===== config.mk =====
export PLATFORM = ihp-sg13g2
export DESIGN_NAME = stat_sweeper_flat
export DESIGN_NICKNAME = d
export VERILOG_FILES = /design/src/rtl/stat_sweeper_if.sv /design/src/rtl/stat_sweeper.sv /design/src/flat_wrapper.sv
export SDC_FILE = /design/constraint.sdc
export NUM_CORES = 1
export LEC_CHECK = 0
export ABC_AREA = 1
export BUFFER_PORTS_ARGS = -buffer_cell sg13g2_buf_2
export CAP_MARGIN = 0
export CORE_ASPECT_RATIO = 2
export CORE_MARGIN = 24
export CORE_UTILIZATION = 45
export CTS_BUF_LIST = sg13g2_buf_4 sg13g2_buf_8 sg13g2_buf_16
export CTS_CLUSTER_SIZE = 8
export DETAILED_ROUTE_END_ITERATION = 8
export PLACE_DENSITY_LB_ADDON = 0.15
export RECOVER_POWER = 25
export SLEW_MARGIN = 20
export SYNTH_ARGS = -nofsm -noshare
export SYNTH_HDL_FRONTEND = slang
export SYNTH_SLANG_ARGS = --single-unit

===== constraint.sdc =====
create_clock -name clk_i -period 2.3 [get_ports clk_i]
set_input_delay 0 -clock clk_i [delete_from_list [all_inputs] [get_ports clk_i]]
set_output_delay 0 -clock clk_i [all_outputs]
set_load 0.02 [all_outputs]

===== src/rtl/stat_sweeper_if.sv =====
// Read port towards the statistics store plus the {flow, count} result stream.
interface stat_sweeper_if #(
  parameter int unsigned A_WIDTH = 10,
  parameter int unsigned D_WIDTH = 32
);
  logic               rd_stb;
  logic [A_WIDTH-1:0] rd_flow_num;
  logic [D_WIDTH-1:0] rd_data;
  logic               rd_data_val;

  logic               out_valid;
  logic               out_ready;
  logic [A_WIDTH-1:0] out_flow;
  logic [D_WIDTH-1:0] out_data;
  logic               out_last;

  modport master (
    output rd_stb, rd_flow_num, out_valid, out_flow, out_data, out_last,
    input  rd_data, rd_data_val, out_ready
  );

  modport slave (
    input  rd_stb, rd_flow_num, out_valid, out_flow, out_data, out_last,
    output rd_data, rd_data_val, out_ready
  );
endinterface


===== src/rtl/stat_sweeper.sv =====
// Walks a flow range, reads one counter per flow, streams {flow, count} beats
// and keeps sweep-wide total / max / timeout aggregates.
module stat_sweeper #(
  parameter int unsigned A_WIDTH = 10,
  parameter int unsigned D_WIDTH = 32,
  parameter int unsigned TIMEOUT = 16
) (
  input  logic                       clk_i,
  input  logic                       rst_i,
  input  logic                       start_i,
  input  logic [A_WIDTH-1:0]         first_flow_i,
  input  logic [A_WIDTH-1:0]         last_flow_i,
  output logic                       busy_o,
  output logic                       done_o,
  output logic [D_WIDTH+A_WIDTH-1:0] total_o,
  output logic [D_WIDTH-1:0]         max_o,
  output logic [A_WIDTH-1:0]         max_flow_o,
  output logic [A_WIDTH:0]           timeout_cnt_o,
  stat_sweeper_if.master             bus
);

  localparam int unsigned TW = D_WIDTH + A_WIDTH;
  localparam int unsigned CW = $clog2(TIMEOUT + 1);

  typedef enum logic [2:0] {
    S_IDLE,
    S_REQ,
    S_WAIT,
    S_PUSH,
    S_DONE
  } state_t;

  state_t             state_q, state_d;
  logic [A_WIDTH-1:0] cur_flow_q;
  logic [A_WIDTH-1:0] last_q;
  logic [CW-1:0]      wait_q;
  logic [D_WIDTH-1:0] data_q;

  logic               is_last;
  logic               capture;
  logic               timed_out;
  logic [D_WIDTH-1:0] cap_data;

  assign is_last = (cur_flow_q == last_q);

  always_comb begin
    state_d         = state_q;
    capture         = 1'b0;
    timed_out       = 1'b0;
    cap_data        = '0;
    busy_o          = (state_q != S_IDLE);
    done_o          = (state_q == S_DONE);
    bus.rd_stb      = (state_q == S_REQ);
    bus.rd_flow_num = cur_flow_q;
    bus.out_valid   = (state_q == S_PUSH);
    bus.out_flow    = cur_flow_q;
    bus.out_data    = data_q;
    bus.out_last    = (state_q == S_PUSH) && is_last;
    case (state_q)
      S_IDLE: if (start_i) state_d = S_REQ;
      S_REQ:  state_d = S_WAIT;
      S_WAIT: begin
        // A response on the expiry cycle still counts as a real read.
        if (bus.rd_data_val) begin
          capture  = 1'b1;
          cap_data = bus.rd_data;
          state_d  = S_PUSH;
        end else if (wait_q == CW'(TIMEOUT - 1)) begin
          capture   = 1'b1;
          timed_out = 1'b1;
          state_d   = S_PUSH;
        end
      end
      S_PUSH: if (bus.out_ready) state_d = is_last ? S_DONE : S_REQ;
      S_DONE: state_d = S_IDLE;
      default: state_d = S_IDLE;
    endcase
  end

  always_ff @(posedge clk_i or negedge rst_i) begin
    if (!rst_i) begin
      state_q       <= S_IDLE;
      cur_flow_q    <= '0;
      last_q        <= '0;
      wait_q        <= '0;
      data_q        <= '0;
      total_o       <= '0;
      max_o         <= '0;
      max_flow_o    <= '0;
      timeout_cnt_o <= '0;
    end else begin
      state_q <= state_d;
      case (state_q)
        S_IDLE: begin
          if (start_i) begin
            cur_flow_q    <= first_flow_i;
            last_q        <= last_flow_i;
            total_o       <= '0;
            max_o         <= '0;
            max_flow_o    <= '0;
            timeout_cnt_o <= '0;
          end
        end
        S_REQ: wait_q <= '0;
        S_WAIT: begin
          wait_q <= wait_q + CW'(1);
          if (capture) begin
            data_q  <= cap_data;
            total_o <= total_o + TW'(cap_data);
            if (cap_data > max_o) begin
              max_o      <= cap_data;
              max_flow_o <= cur_flow_q;
            end
            if (timed_out) timeout_cnt_o <= timeout_cnt_o + (A_WIDTH + 1)'(1);
          end
        end
        S_PUSH: if (bus.out_ready && !is_last) cur_flow_q <= cur_flow_q + A_WIDTH'(1);
        default: ;
      endcase
    end
  end

endmodule


===== src/flat_wrapper.sv =====
// flat-port wrapper written by rule: the top's interface ports become plain ports
module stat_sweeper_flat 
#(
  parameter int unsigned A_WIDTH = 10,
  parameter int unsigned D_WIDTH = 32,
  parameter int unsigned TIMEOUT = 16
)
  (clk_i, rst_i, start_i, first_flow_i, last_flow_i, busy_o, done_o, total_o, max_o, max_flow_o, timeout_cnt_o, bus_rd_stb, bus_rd_flow_num, bus_out_valid, bus_out_flow, bus_out_data, bus_out_last, bus_rd_data, bus_rd_data_val, bus_out_ready);
  stat_sweeper_if #(.A_WIDTH(A_WIDTH), .D_WIDTH(D_WIDTH)) bus_i ();
  input  logic clk_i;
  input  logic rst_i;
  input  logic start_i;
  input  logic [A_WIDTH-1:0] first_flow_i;
  input  logic [A_WIDTH-1:0] last_flow_i;
  output logic busy_o;
  output logic done_o;
  output logic [D_WIDTH+A_WIDTH-1:0] total_o;
  output logic [D_WIDTH-1:0] max_o;
  output logic [A_WIDTH-1:0] max_flow_o;
  output logic [A_WIDTH:0] timeout_cnt_o;
  output wire logic [$bits(bus_i.rd_stb)-1:0] bus_rd_stb;
  output wire logic [$bits(bus_i.rd_flow_num)-1:0] bus_rd_flow_num;
  output wire logic [$bits(bus_i.out_valid)-1:0] bus_out_valid;
  output wire logic [$bits(bus_i.out_flow)-1:0] bus_out_flow;
  output wire logic [$bits(bus_i.out_data)-1:0] bus_out_data;
  output wire logic [$bits(bus_i.out_last)-1:0] bus_out_last;
  input wire logic [$bits(bus_i.rd_data)-1:0] bus_rd_data;
  input wire logic [$bits(bus_i.rd_data_val)-1:0] bus_rd_data_val;
  input wire logic [$bits(bus_i.out_ready)-1:0] bus_out_ready;
  assign bus_rd_stb = bus_i.rd_stb;
  assign bus_rd_flow_num = bus_i.rd_flow_num;
  assign bus_out_valid = bus_i.out_valid;
  assign bus_out_flow = bus_i.out_flow;
  assign bus_out_data = bus_i.out_data;
  assign bus_out_last = bus_i.out_last;
  assign bus_i.rd_data = bus_rd_data;
  assign bus_i.rd_data_val = bus_rd_data_val;
  assign bus_i.out_ready = bus_out_ready;
  stat_sweeper #(.A_WIDTH(A_WIDTH), .D_WIDTH(D_WIDTH), .TIMEOUT(TIMEOUT)) u_core (.clk_i(clk_i), .rst_i(rst_i), .start_i(start_i), .first_flow_i(first_flow_i), .last_flow_i(last_flow_i), .busy_o(busy_o), .done_o(done_o), .total_o(total_o), .max_o(max_o), .max_flow_o(max_flow_o), .timeout_cnt_o(timeout_cnt_o), .bus(bus_i));
endmodule

After elaboration in Yosys (flattened, before gate mapping)
Index checks and enable logic that the tools add are counted.
{"block": "totals", "reg_bits": 155, "out_inout_bits": 152, "in_bits": 57, "wordCells": 74}
{"block": "op_classes", "n_lt_le_gt_ge": 1, "n_reduce_logical": 15, "mux": 32, "eq_ne": 13, "add_sub_neg": 4}
{"cell": "$mux W32", "n": 5}
{"cell": "$mux W42", "n": 2}
{"cell": "$pmux W42 S2", "n": 1}
{"cell": "$pmux W32 S2", "n": 1}
{"cell": "$mux W10", "n": 5}
{"cell": "$add A42 B32 Y42", "n": 1}
{"cell": "$pmux W10 S2", "n": 2}
{"cell": "$mux W11", "n": 3}
{"cell": "$gt A32 B32 Y1", "n": 1}
{"cell": "$pmux W11 S2", "n": 1}
{"cell": "$mux W3", "n": 5}
{"cell": "$pmux W3 S4", "n": 1}
{"cell": "$add A11 B1 Y11 const B", "n": 1}
{"cell": "$add A10 B1 Y10 const B", "n": 1}
{"cell": "$eq A10 B10 Y1", "n": 1}
{"cell": "$ne A2 B1 Y1 const B", "n": 5}
{"cell": "$pmux W5 S2", "n": 1}
{"cell": "$reduce_and A3 Y1", "n": 3}
{"cell": "$reduce_and A4 Y1", "n": 2}
{"cell": "$eq A3 B2 Y1 const B", "n": 2}
{"cell": "$reduce_bool A2 Y1", "n": 3}
{"cell": "$add A5 B1 Y5 const B", "n": 1}
{"cell": "$eq A5 B4 Y1 const B", "n": 1}
{"cell": "$mux W1", "n": 5}
{"cell": "other kinds (9)", "n": 11}

Longest topological paths before layout
Gate-level depths: netlist of run 1.
{"block": "depth", "depth_word": 7, "depth_mapped": 33, "depth_no_buf": 33}

Least setup slack after synthesis of run 1
OpenSTA, ideal clock, no wires.
{"block": "synth_path", "path_type": "reg-to-reg", "startpoint": "reg u_core.state_q[2]", "endpoint": "reg u_core.total_o[36]", "period_less_slack_ps": 2332, "stages_incl_launch_ff": 32, "t_required_ps": 2182, "setup_ps": 118, "t_arrival_ps": 2214, "path_buffers": 0, "setup_slack_ps": -32, "path_cell_list": "dfrbpq_1 > nor2_2 > nand3_1 > inv_4 > nand2_2 > inv_4 > nand2_2 > nand2_2 > nand3_1 > nand3_1 > nand3_1 > nand2_2 > nand3_1 > nand2_2 > nand3_1 > nand2_2 > nand2_2 > nand2_2 > nand2_2 > nand2_2 > nand3_1 > nand2_2 > nand2_2 > nand2_2 > nand2_2 > nand2_2 > nand2_2 > nand2_2 > nand3_1 > nor2_2 > nor2_2 > nor2_2"}
{"block": "synth_via", "elab_chain_len": 5, "word_cells_on_any_way": 11, "classes_between": "add/sub: 1; eq/ne: 3; mux: 4; reduce/logical: 3"}
{"element": "start, declared", "line_no": "stat_sweeper.sv:33", "source": "state_t state_q, state_d;"}
{"element": "start signal, assigned", "line_no": "stat_sweeper.sv:92", "source": "state_q <= state_d;"}
{"element": "$eq A3 B2 Y1", "line_no": "stat_sweeper.sv:59, stat_sweeper.sv:93"}
{"element": "$mux W32", "line_no": "stat_sweeper.sv:59", "source": "case (state_q)"}
{"element": "$add A42 B32 Y42", "line_no": "stat_sweeper.sv:109", "source": "total_o <= total_o + TW'(cap_data);"}
{"element": "$mux W42", "line_no": "stat_sweeper.sv:107", "source": "if (capture) begin"}
{"element": "$pmux W42 S2", "line_no": "stat_sweeper.sv:93", "source": "case (state_q)"}
{"element": "end signal, assigned", "line_no": "stat_sweeper.sv:109"}
{"element": "end, declared", "line_no": "stat_sweeper.sv:15", "source": "output logic [D_WIDTH+A_WIDTH-1:0] total_o,"}
Several ways; a longest one is shown, not always the timed one. The select of a mux whose other input is x is not followed.
A chain may end at the register's enable or synchronous reset.

Final worst setup path of run 1
{"block": "layout_path", "startpoint": "reg u_core.state_q[2]", "endpoint": "reg u_core.total_o[34]"}
Same word-level chain as after synthesis.

==> run_results.csv, run 1 <==
group,metric,value,unit
status,outcome,"finished with violations",
status,failed_checks,"max-fanout violations, negative setup slack",
timing,min_tclk_post_route,2530,ps
logic_synthesis,syn-num-nets,1202,
power,p_leak,911,nW
clocking,cts.root.buffer_cell,"sg13g2_buf_8",
timing,max_fanout_violation_count,1,
route,route.antenna.remaining_nets,0,
timing,finalHoldWorstSlack,9.04,ps
layout,final_design_area_no_fill,22700,um^2
layout,layoutNonFillerInstCount,1723,
clocking,clk_path_buf_depth,3,
logic_synthesis,syn_inst,1145,
timing,rsz0062_at_grt,"yes",
layout,layout-drive-gt1-share,0.237,
timing,final_max_slew_viol_count,0,
global_route,grt_antenna_before_repair,0,
layout,seqCellArea,7600,um^2
setup_path,cp_common_cell,"sg13g2_nand2_2",
floorplan,top_level_ports,209,
route,drt-pass1-iter-count,5,
logic_synthesis,syn-mean-instance-area,13.9,um^2
timing,maxClockFrequency,0.395,GHz
layout,fill_cells,1819,
setup_path,crit_path_end_kind,"register",
logic_synthesis,synth_warn,1,
logic_synthesis,synth_cell_types,31,
timing,final.period_utilization,1.10,
setup_path,timing.critical_path.from,"u_core.state_q[2]",
global_route,grt_remaining_overflow,0,
floorplan,fp.dieArea,56900,um^2
clocking,numCtsBuffers,49,
setup_path,top_cell_family_by_delay_on_the_critical_path,"simple AND/OR/NAND/NOR gates",
layout,syn_to_final_growth,42.1,%
floorplan,nWellTaps,0,
floorplan,fp.coreArea,34700,um^2
global_route,grt_max_degree,17,
route,detail_route.wirelength,42.6,mm
route,route.detailed.drc,0,
logic_synthesis,post_synth_design_cell_area,16000,um^2
setup_path,critical_path_max_stage_delay,180,ps
timing,finalClockSkew,11.6,ps
route,avgViaCountPerCell,5.53,
global_route,grt_first_pass_wirelength,64.3,mm
flow_run,timing.max_cap.violations,0,
clocking,clk_transition_reported_paths,30,ps
clocking,cts_tree,"done",
setup_path,worstPathMaxFanout,5,
timing,setup_viol_count_final,63,
layout,final_nets,1776,
min_path,hold_path.startpoint,"bus_rd_data[22]",
layout,multi_input_comb_area,7210,um^2
clocking,numClockSinks,155,
clocking,clk_latency,380,ps
setup_path,critical_path_required,2540,ps
setup_path,cp.arrival,2770,ps
timing,final_hold_viol_count,0,
setup_path,cp-start-kind,"register",
route,drt-initial-drc-count,511,
power,vdd.ir_drop.worst,0.0128,V
placed_design,cell_area_reported_after_detailed_placement,19200,um^2
logic_synthesis,yosysSeqAreaShare,0.476,
timing,final.setup.worst_slack,-230,ps
setup_path,timing_worst_setup_path_type,"register to register",
global_route,number_of_global_route_vias_before_repair,9354,
min_path,hp-class,"input port to register",
floorplan,floorplan.rows,69,
global_route,grt_util_all_layers,0.0994,
clocking,htree_num_levels,5,
layout,n_antenna_cell,0,
route,avgRoutedWirePerCell,24.7,um
placed_design,weighted_congestion_at_the_end_of_routability_driven_global_placement,0.561,
setup_path,critical_path.reg2reg.startpoint,"u_core.state_q[2]",
logic_synthesis,synth_seq_cells,155,
placed_design,dp_cells,1523,
floorplan,chipHeight,314,um
power,power.density_cell_area,611,nW/um^2
timing,worst_pin_slew,282,ps
setup_path,critical_path.slowest_cell,"sg13g2_dfrbpq_2",
setup_path,cp.buffers_inverters,3,
floorplan,floorplan.initialDensity,0.460,
placed_design,hpwlAfterDp,33.3,mm
route,vias,9522,
floorplan,die_width,181,um
placed_design,io_buffers,208,
timing,timing.slew.headroom,0.887,
synthesized netlist by cell type (all sizes together):
| cell type | instances | area share |
|---|---|---|
| nand2b | 10 | 0.0057 |
| nor2 | 169 | 0.078 |
| nand3 | 41 | 0.023 |
| and2 | 15 | 0.0085 |
| nand2 | 179 | 0.090 |
| nor2b | 19 | 0.011 |
| a21oi | 98 | 0.056 |
| xnor2 | 10 | 0.0091 |
| inv | 182 | 0.064 |
| a21o | 33 | 0.026 |
| xor2 | 5 | 0.0045 |
| nand4 | 9 | 0.0061 |
| buf | 36 | 0.021 |
| nor4 | 6 | 0.0041 |
| a221oi | 3 | 0.0027 |
| dfrbpq | 155 | 0.48 |
| and3 | 3 | 0.0024 |
| a22oi | 17 | 0.012 |
| mux2 | 11 | 0.013 |
| o21ai | 115 | 0.065 |
| nand3b | 12 | 0.0096 |
| nor3 | 17 | 0.012 |
per-layer routing:
| metal | wire [um] | track usage | vias up | part of all wire |
|---|---|---|---|---|
| Metal5 | 0 | 0 | - | 0 |
| Metal4 | 2160 | 0.00590 | 0 | 0.051 |
| Metal3 | 17800 | 0.145 | 285 | 0.42 |
| Metal2 | 22600 | 0.262 | 4244 | 0.53 |
| Metal1 | - | - | 4993 | - |
stage by stage:
step                      setup slack (ps)  total power [mW]   util  setup TNS [ps]
final                                 -230              13.9  0.654           -5170
after global routing                  -452              14.6  0.654          -19190
after CTS                             -122              13.8  0.647           -3630
after detailed placement              -228              10.5  0.555          -10150
after global placement                -168              10.5  0.555           -5220
after floorplan                      -25.9              8.33      -           -67.1
sequential cells by signal, summed over array words and instances (netlist names):
signal / flops
u_core.timeout_cnt_o: 11
u_core.state_q: 3
u_core.wait_q: 5
u_core.last_q: 10
u_core.max_o: 32
u_core.total_o: 42
u_core.bus.out_data: 32
u_core.max_flow_o: 10
u_core.bus.out_flow: 10
timing repair:
item	4_1_cts	5_1_grt
gates resized for setup	31	45
pin swaps	20	18
endpoints found under the setup margin	63	109
setup buffers	93	27
endpoints found under the hold margin	71	1
hold buffers	53	1
cell type report:
class | instances | area share
flip-flops and latches | 155 | 0.335
multi-input cells | 772 | 0.318
repair buffers | 559 | 0.234
clock buffers | 49 | 0.0664
inverters | 182 | 0.0451
clock inverters | 6 | 0.00144
logic make-up (layout without fill, tap and decap cells):
kind of cell,after synthesis,in the layout,synth area share
AND/OR/NAND/NOR,480,480,0.251
flip-flops,155,155,0.476
AO/OA/AOI/OAI,266,266,0.162
XOR/XNOR,15,15,0.0136
buffers and inverters,218,796,0.0847
multiplexers,11,11,0.0125
worst paths after layout:
check / end / cells past startpoint / slack [ps]
worst min-delay path: u_core.max_o[22] / 4 / 9
worst max-delay path: u_core.total_o[34] / 32 / -230
max in group asynchronous: u_core.bus.out_data[11] / 4 / 1550
worst max register to register: u_core.total_o[34] / 32 / -230
min in group asynchronous: u_core.wait_q[0] / 2 / 140
worst min register to register: u_core.max_flow_o[1] / 2 / 290
worst reg2reg max path, delay by kind of cell, from the launching register on:
kind / cells / stage delay (ps)
compound gates: 2 / 120
buf+inv: 3 / 290
flops: 1 / 180
simple gates: 27 / 1830
where the power goes:
| part | internal, mW | switching [mW] |
|---|---|---|
| logic | 2.22 | 2.94 |
| clock network | 2.07 | 0.947 |
| registers | 5.17 | 0.508 |
layout by cell type (no fill, tap or decap), drive strengths merged:
cell	count
buf	554
inv	188
nand2	179
nor2	169
dfrbpq	155
o21ai	115
a21oi	98
dlygate4sd3	54
nand3	41
a21o	33
nor2b	19
a22oi	17
nor3	17
and2	15
nand3b	12
mux2	11
xnor2	10
nand2b	10
nand4	9
nor4	6
xor2	5
and3	3
a221oi	3
No activity file was read; power rests on OpenSTA's default activity.
==> run 2: changes to the inputs <==
--- a/config.mk
+++ b/config.mk
@@ -18,2 +18,3 @@
 export RECOVER_POWER = 25
+export SKIP_CTS_REPAIR_TIMING = 1
 export SLEW_MARGIN = 20
==> constraint.sdc (replaced) <==
create_clock -name clk_i -period 2.3 [get_ports clk_i]
set_input_delay 0.345 -clock clk_i [delete_from_list [all_inputs] [get_ports clk_i]]
set_output_delay 0.345 -clock clk_i [all_outputs]
set_load 0.02 [all_outputs]
==> run 2 against run 1 <==
  * Sequential power barely moved
  * Maximum frequency fell by 0.31%
  * Worst setup slack got worse by 7.9 ps
  * The flow still finishes with violations (max-fanout violations, negative setup slack)
  * Core utilization fell by 3.0 points
  * Die area did not move
  * Highest routed layer unchanged
  * First-iteration DRC count rose by 14%
  * Sequential share of layout area rose by 1.6 points
  * Clock power barely moved
  * Critical path type unchanged
  * Combinational power fell by 4.8%
==> run_results.csv, run 2 (synthesis results as in run 1) <==
group,metric,value,unit
status,outcome,"finished with violations",
status,failed_checks,"max-fanout violations, negative setup slack",
clocking,cts_tree,"done",
timing,final.period_utilization,1.10,
route,wirelength_metal2,22.5,mm
min_path,hp-class,"input port to register",
global_route,grt_remaining_overflow,0,
global_route,grt_first_pass_wirelength,62.5,mm
setup_path,critical_path_required,2550,ps
clocking,numCtsBuffers,49,
route,detail_route.wirelength,41.7,mm
route,vias,9330,
route,route.detailed.drc,0,
setup_path,worstPathMaxFanout,4,
route,avgRoutedWirePerCell,24.9,um
floorplan,fp.coreArea,34700,um^2
clocking,numClockSinks,155,
layout,n_antenna_cell,0,
layout,syn_to_final_growth,35.7,%
layout,fill_cells,1935,
global_route,grt_util_all_layers,0.0972,
setup_path,critical_path.slowest_cell,"sg13g2_dfrbpq_1",
timing,final_hold_viol_count,0,
setup_path,cp-start-kind,"register",
layout,final_design_area_no_fill,21600,um^2
placed_design,dpl_worst_slack,-433,ps
placed_design,io_buffers,208,
floorplan,top_level_ports,209,
power,vdd.ir_drop.worst,0.00860,V
floorplan,die_width,181,um
setup_path,timing_worst_setup_path_type,"register to register",
floorplan,nWellTaps,0,
layout,leading_cell_type_in_the_layout_fill_and_taps_excluded,"sg13g2_buf_1",
layout,layout-drive-gt1-share,0.224,
timing,final.setup.worst_slack,-238,ps
placed_design,cell_area_reported_after_detailed_placement,19800,um^2
timing,min_tclk_post_route,2540,ps
floorplan,floorplan.rows,69,
timing,worst_pin_slew,377,ps
layout,largest_reg_flops,42,
timing,max_fanout_violation_count,1,
setup_path,critical_path_max_stage_delay,180,ps
placed_design,hpwlAfterDp,34.1,mm
clocking,clk_transition_reported_paths,30,ps
setup_path,cp.buffers_inverters,1,
setup_path,cp_common_cell,"sg13g2_nand2_2",
route,highest-signal-layer,"Metal4",
setup_path,crit_path_end_kind,"register",
layout,most_frequent_cells_in_the_layout,"sg13g2_buf_1, sg13g2_buf_2, sg13g2_inv_1, sg13g2_nor2_1, sg13g2_dfrbpq_1",
route,metal3_wirelength,17.9,mm
power,power,13.6,mW
power,p_leak,940,nW
flow_run,timing.max_cap.violations,0,
layout,max_flop_register,"u_core.total_o",
clocking,clk_latency,380,ps
floorplan,fp.dieArea,56900,um^2
floorplan,floorplan.initialDensity,0.460,
floorplan,chipHeight,314,um
route,route.antenna.remaining_nets,0,
clocking,htree_num_levels,5,
global_route,grt_antenna_before_repair,0,
timing,finalClockSkew,7.15,ps
timing,final_max_slew_viol_count,0,
timing,timing.slew.headroom,0.850,
route,avgViaCountPerCell,5.57,
route,drt-pass1-iter-count,5,
clocking,cts.root.buffer_cell,"sg13g2_buf_8",
clocking,clk_path_buf_depth,3,
route,drt-initial-drc-count,581,
timing,setup_viol_count_final,52,
route,metal4_wirelength,1.33,mm
timing,rsz0062_at_grt,"yes",
global_route,number_of_global_route_vias_before_repair,9080,
placed_design,weighted_congestion_at_the_end_of_routability_driven_global_placement,0.550,
power,power.density_cell_area,630,nW/um^2
timing,maxClockFrequency,0.394,GHz
layout,final_nets,1729,
global_route,grt_max_degree,17,
setup_path,top_cell_family_by_delay_on_the_critical_path,"simple AND/OR/NAND/NOR gates",
setup_path,cp.arrival,2790,ps
## run 2: through the flow
stage / setup TNS, ps / cells / hold WS (ps) / utilization
after global placement: -13770 / 1607 / 274 / 0.572
after detailed placement: -18400 / 1607 / 281 / 0.572
after floorplan: -389 / 1145 / 265 / -
after global routing: -17040 / 1675 / 117 / 0.624
after CTS: -7310 / 1661 / 120 / 0.616
final: -4010 / 1675 / 150 / 0.624
## run 2: routing by layer
layer / GRT usage / vias up
Metal1: - / 4896
Metal5: 0 / -
Metal2: 0.254 / 4205
Metal4: 0.000943 / 0
Metal3: 0.146 / 229
## run 2: cell type report
cell class,count,area (um^2),share of cell area
Multi-Input combinational cell,772,7140,0.330
Sequential cell,155,7600,0.351
Timing Repair Buffer,512,4350,0.201
Clock buffer,49,1500,0.0695
Inverter,182,1020,0.0470
Clock inverter,5,27.2,0.00126
## run 2: where the power goes
group / internal [mW] / switching [mW]
registers: 5.17 / 0.516
logic: 2.05 / 2.86
clock network: 2.07 / 0.956
total: 9.29 / 4.34
## run 2: path summary, 6_finish.rpt
check	start	end	slack (ps)	depth (start not counted)
max	u_core.state_q[0]	u_core.total_o[36]	-240	30
min	first_flow_i[0]	u_core.bus.out_flow[0]	150	3
max reg2reg	u_core.state_q[0]	u_core.total_o[36]	-240	30
min reg2reg	u_core.max_flow_o[4]	u_core.max_flow_o[4]	290	2
max in group asynchronous	rst_i	u_core.max_o[0]	1150	4
min in group asynchronous	rst_i	u_core.timeout_cnt_o[10]	520	2
## run 2: tightest hold or removal path: stages
cell and delay, ps:
sg13g2_buf_2 60, sg13g2_nand2_1 30, sg13g2_a22oi_1 50
==> run 3: changes to the inputs <==
Clock period 2.3 ns to 2.69 ns, I/O delays scaled along.
==> run 3 against run 2 <==
  * The flow finishes with violations (max-fanout violations)
  * Cell area down 5.7%
  * Clock power down 15%
  * Core utilization down 3.6 points
  * Combinational power down 20%
  * Sequential power down 14%
  * Register-to-register slack better by 390 ps
  * First-iteration DRC count down 32%
  * Total power down 17%
  * Sequential share of layout area up 2.1 points
  * Clock-buffer cell count unchanged
  * Non-clock buffer count down 147
  * Highest routed layer unchanged
==> run_results.csv, run 3 (synthesis results as in run 1) <==
group,metric,value,unit
layout,syn_to_final_growth,27.9,%
placed_design,hpwlAfterDp,32.8,mm
timing,final.period_utilization,0.942,
route,drt-initial-drc-count,394,
route,avgViaCountPerCell,5.72,
floorplan,floorplan.rows,69,
timing,final.setup.worst_slack,156,ps
timing,rsz0062_at_grt,"yes",
placed_design,dp_cells,1459,
floorplan,top_level_ports,209,
layout,largest_reg_flops,42,
layout,max_flop_register,"u_core.total_o",
clocking,numClockSinks,155,
layout,final_design_area_no_fill,20400,um^2
floorplan,chipHeight,314,um
floorplan,nWellTaps,0,
setup_path,critical_path.slowest_cell,"sg13g2_dfrbpq_2",
timing,final_hold_viol_count,0,
power,power,11.4,mW
route,route.antenna.remaining_nets,0,
placed_design,io_buffers,208,
setup_path,cp.arrival,2790,ps
status,failed_checks,"max-fanout violations",
route,avgRoutedWirePerCell,26.1,um
global_route,grt_util_all_layers,0.0932,
timing,maxClockFrequency,0.395,GHz
timing,final_max_slew_viol_count,0,
global_route,grt_antenna_before_repair,0,
floorplan,die_width,181,um
timing,min_tclk_post_route,2530,ps
timing,finalHoldWorstSlack,214,ps
setup_path,reg2reg_setup_slack,160,ps
route,route.detailed.drc,0,
timing,worst_pin_slew,495,ps
setup_path,cp_common_cell,"sg13g2_nand2_2",
power,power.density_cell_area,557,nW/um^2
power,p_leak,1000,nW
timing,max_fanout_violation_count,1,
setup_path,critical_path_max_stage_delay,180,ps
layout,leading_cell_type_in_the_layout_fill_and_taps_excluded,"sg13g2_buf_2",
layout,fill_cells,1991,
setup_path,critical_path_required,2940,ps
route,drt-pass1-iter-count,4,
global_route,grt_first_pass_wirelength,60.0,mm
placed_design,dpl_worst_slack,-90.4,ps
global_route,number_of_global_route_vias_before_repair,8497,
layout,n_antenna_cell,0,
setup_path,cp-start-kind,"register",
clocking,clk_path_buf_depth,3,
timing,finalClockSkew,12.1,ps
clocking,numCtsBuffers,49,
setup_path,timing_worst_setup_path_type,"register to register",
layout,seqCellArea,7600,um^2
min_path,worst_hold_path.endpoint,"u_core.bus.out_flow[0]",
global_route,grt_remaining_overflow,0,
setup_path,ff2ff_path_depth,31,
min_path,hold_path.startpoint,"first_flow_i[0]",
route,detail_route.wirelength,39.8,mm
timing,timing.slew.headroom,0.802,
min_path,hp-class,"input port to register",
floorplan,fp.coreArea,34700,um^2
clocking,cts.root.buffer_cell,"sg13g2_buf_8",
setup_path,worstPathMaxFanout,4,
layout,multi_input_comb_area,7050,um^2
status,outcome,"finished with violations",
timing,setup_viol_count_final,0,
floorplan,floorplan.initialDensity,0.460,
clocking,htree_num_levels,5,
placed_design,cell_area_reported_after_detailed_placement,18700,um^2
layout,layout-drive-gt1-share,0.226,
clocking,clk_transition_reported_paths,30,ps
layout,final_nets,1582,
min_path,min_delay_path_depth,3,
setup_path,crit_path_end_kind,"register",
route,vias,8735,
floorplan,fp.dieArea,56900,um^2
clocking,clk_latency,370,ps
clocking,cts_tree,"done",
flow_run,timing.max_cap.violations,0,
power,vdd.ir_drop.worst,0.00846,V
layout,most_frequent_cells_in_the_layout,"sg13g2_buf_2, sg13g2_inv_1, sg13g2_nor2_1, sg13g2_dfrbpq_1, sg13g2_buf_1",
global_route,grt_max_degree,17,
setup_path,critical_path.reg2reg.startpoint,"u_core.state_q[2]",
layout,layoutNonFillerInstCount,1528,
placed_design,weighted_congestion_at_the_end_of_routability_driven_global_placement,0.567,
setup_path,r2r_end,"u_core.total_o[36]",
## run 3: cell count changes in the layout (fill, tap and decap cells not counted), moves of 4 or more
cell	delta
sg13g2_buf_1	-135
sg13g2_buf_4	-4
sg13g2_a21oi_2	-9
sg13g2_a21oi_1	+9
sg13g2_nand2_2	-7
sg13g2_nand2_1	+7
sg13g2_buf_2	-7
## run 3: worst max path at each step
stage	from	to	slack (ps)	cells after the start
6_report	u_core.state_q[2]	u_core.total_o[36]	160	31
2_1_floorplan	bus_rd_data_val	u_core.total_o[36]	250	30
5_1_grt	u_core.state_q[2]	u_core.total_o[36]	-80	30
3_3_place_gp	bus_rd_data_val	u_core.total_o[36]	-30	30
3_5_place_dp	bus_rd_data_val	u_core.total_o[36]	-90	30
4_1_cts	u_core.state_q[2]	u_core.total_o[36]	40	30
## run 3: where the power goes
group | switching (mW) | internal, mW
Sequential | 0.449 | 4.42
Clock | 0.806 | 1.77
Combinational | 2.36 | 1.55
Total | 3.62 | 7.74
## run 3: area by class of cell
cell class / instances / share of cell area
multi-input cells: 772 / 0.346
flip-flops and latches: 155 / 0.372
clock inverters: 5 / 0.00133
inverters: 182 / 0.0498
repair buffers: 365 / 0.157
clock buffers: 49 / 0.0737
## run 3: through the flow
| step | TNS (ps) | util |
|---|---|---|
| 2_1_floorplan | 0 | - |
| 3_3_place_gp | -69.6 | 0.539 |
| 3_5_place_dp | -504 | 0.539 |
| 4_1_cts | 0 | 0.583 |
| 5_1_grt | -649 | 0.588 |
| 6_report | 0 | 0.588 |
## run 3: routing by layer
layer	vias up	global-route usage	wire length, um	part of all wire
Metal5	-	0	0	0
Metal4	0	0.00338	1640	0.041
Metal3	206	0.140	17300	0.43
Metal2	3938	0.241	20900	0.53
Metal1	4591	-	-	-
## run 3: critical path, delay by kind of cell, from the launching register on
family	cells	cell delay, ps
and+or+nand+nor	28	1970
buffers and inverters	3	250
DFF	1	180
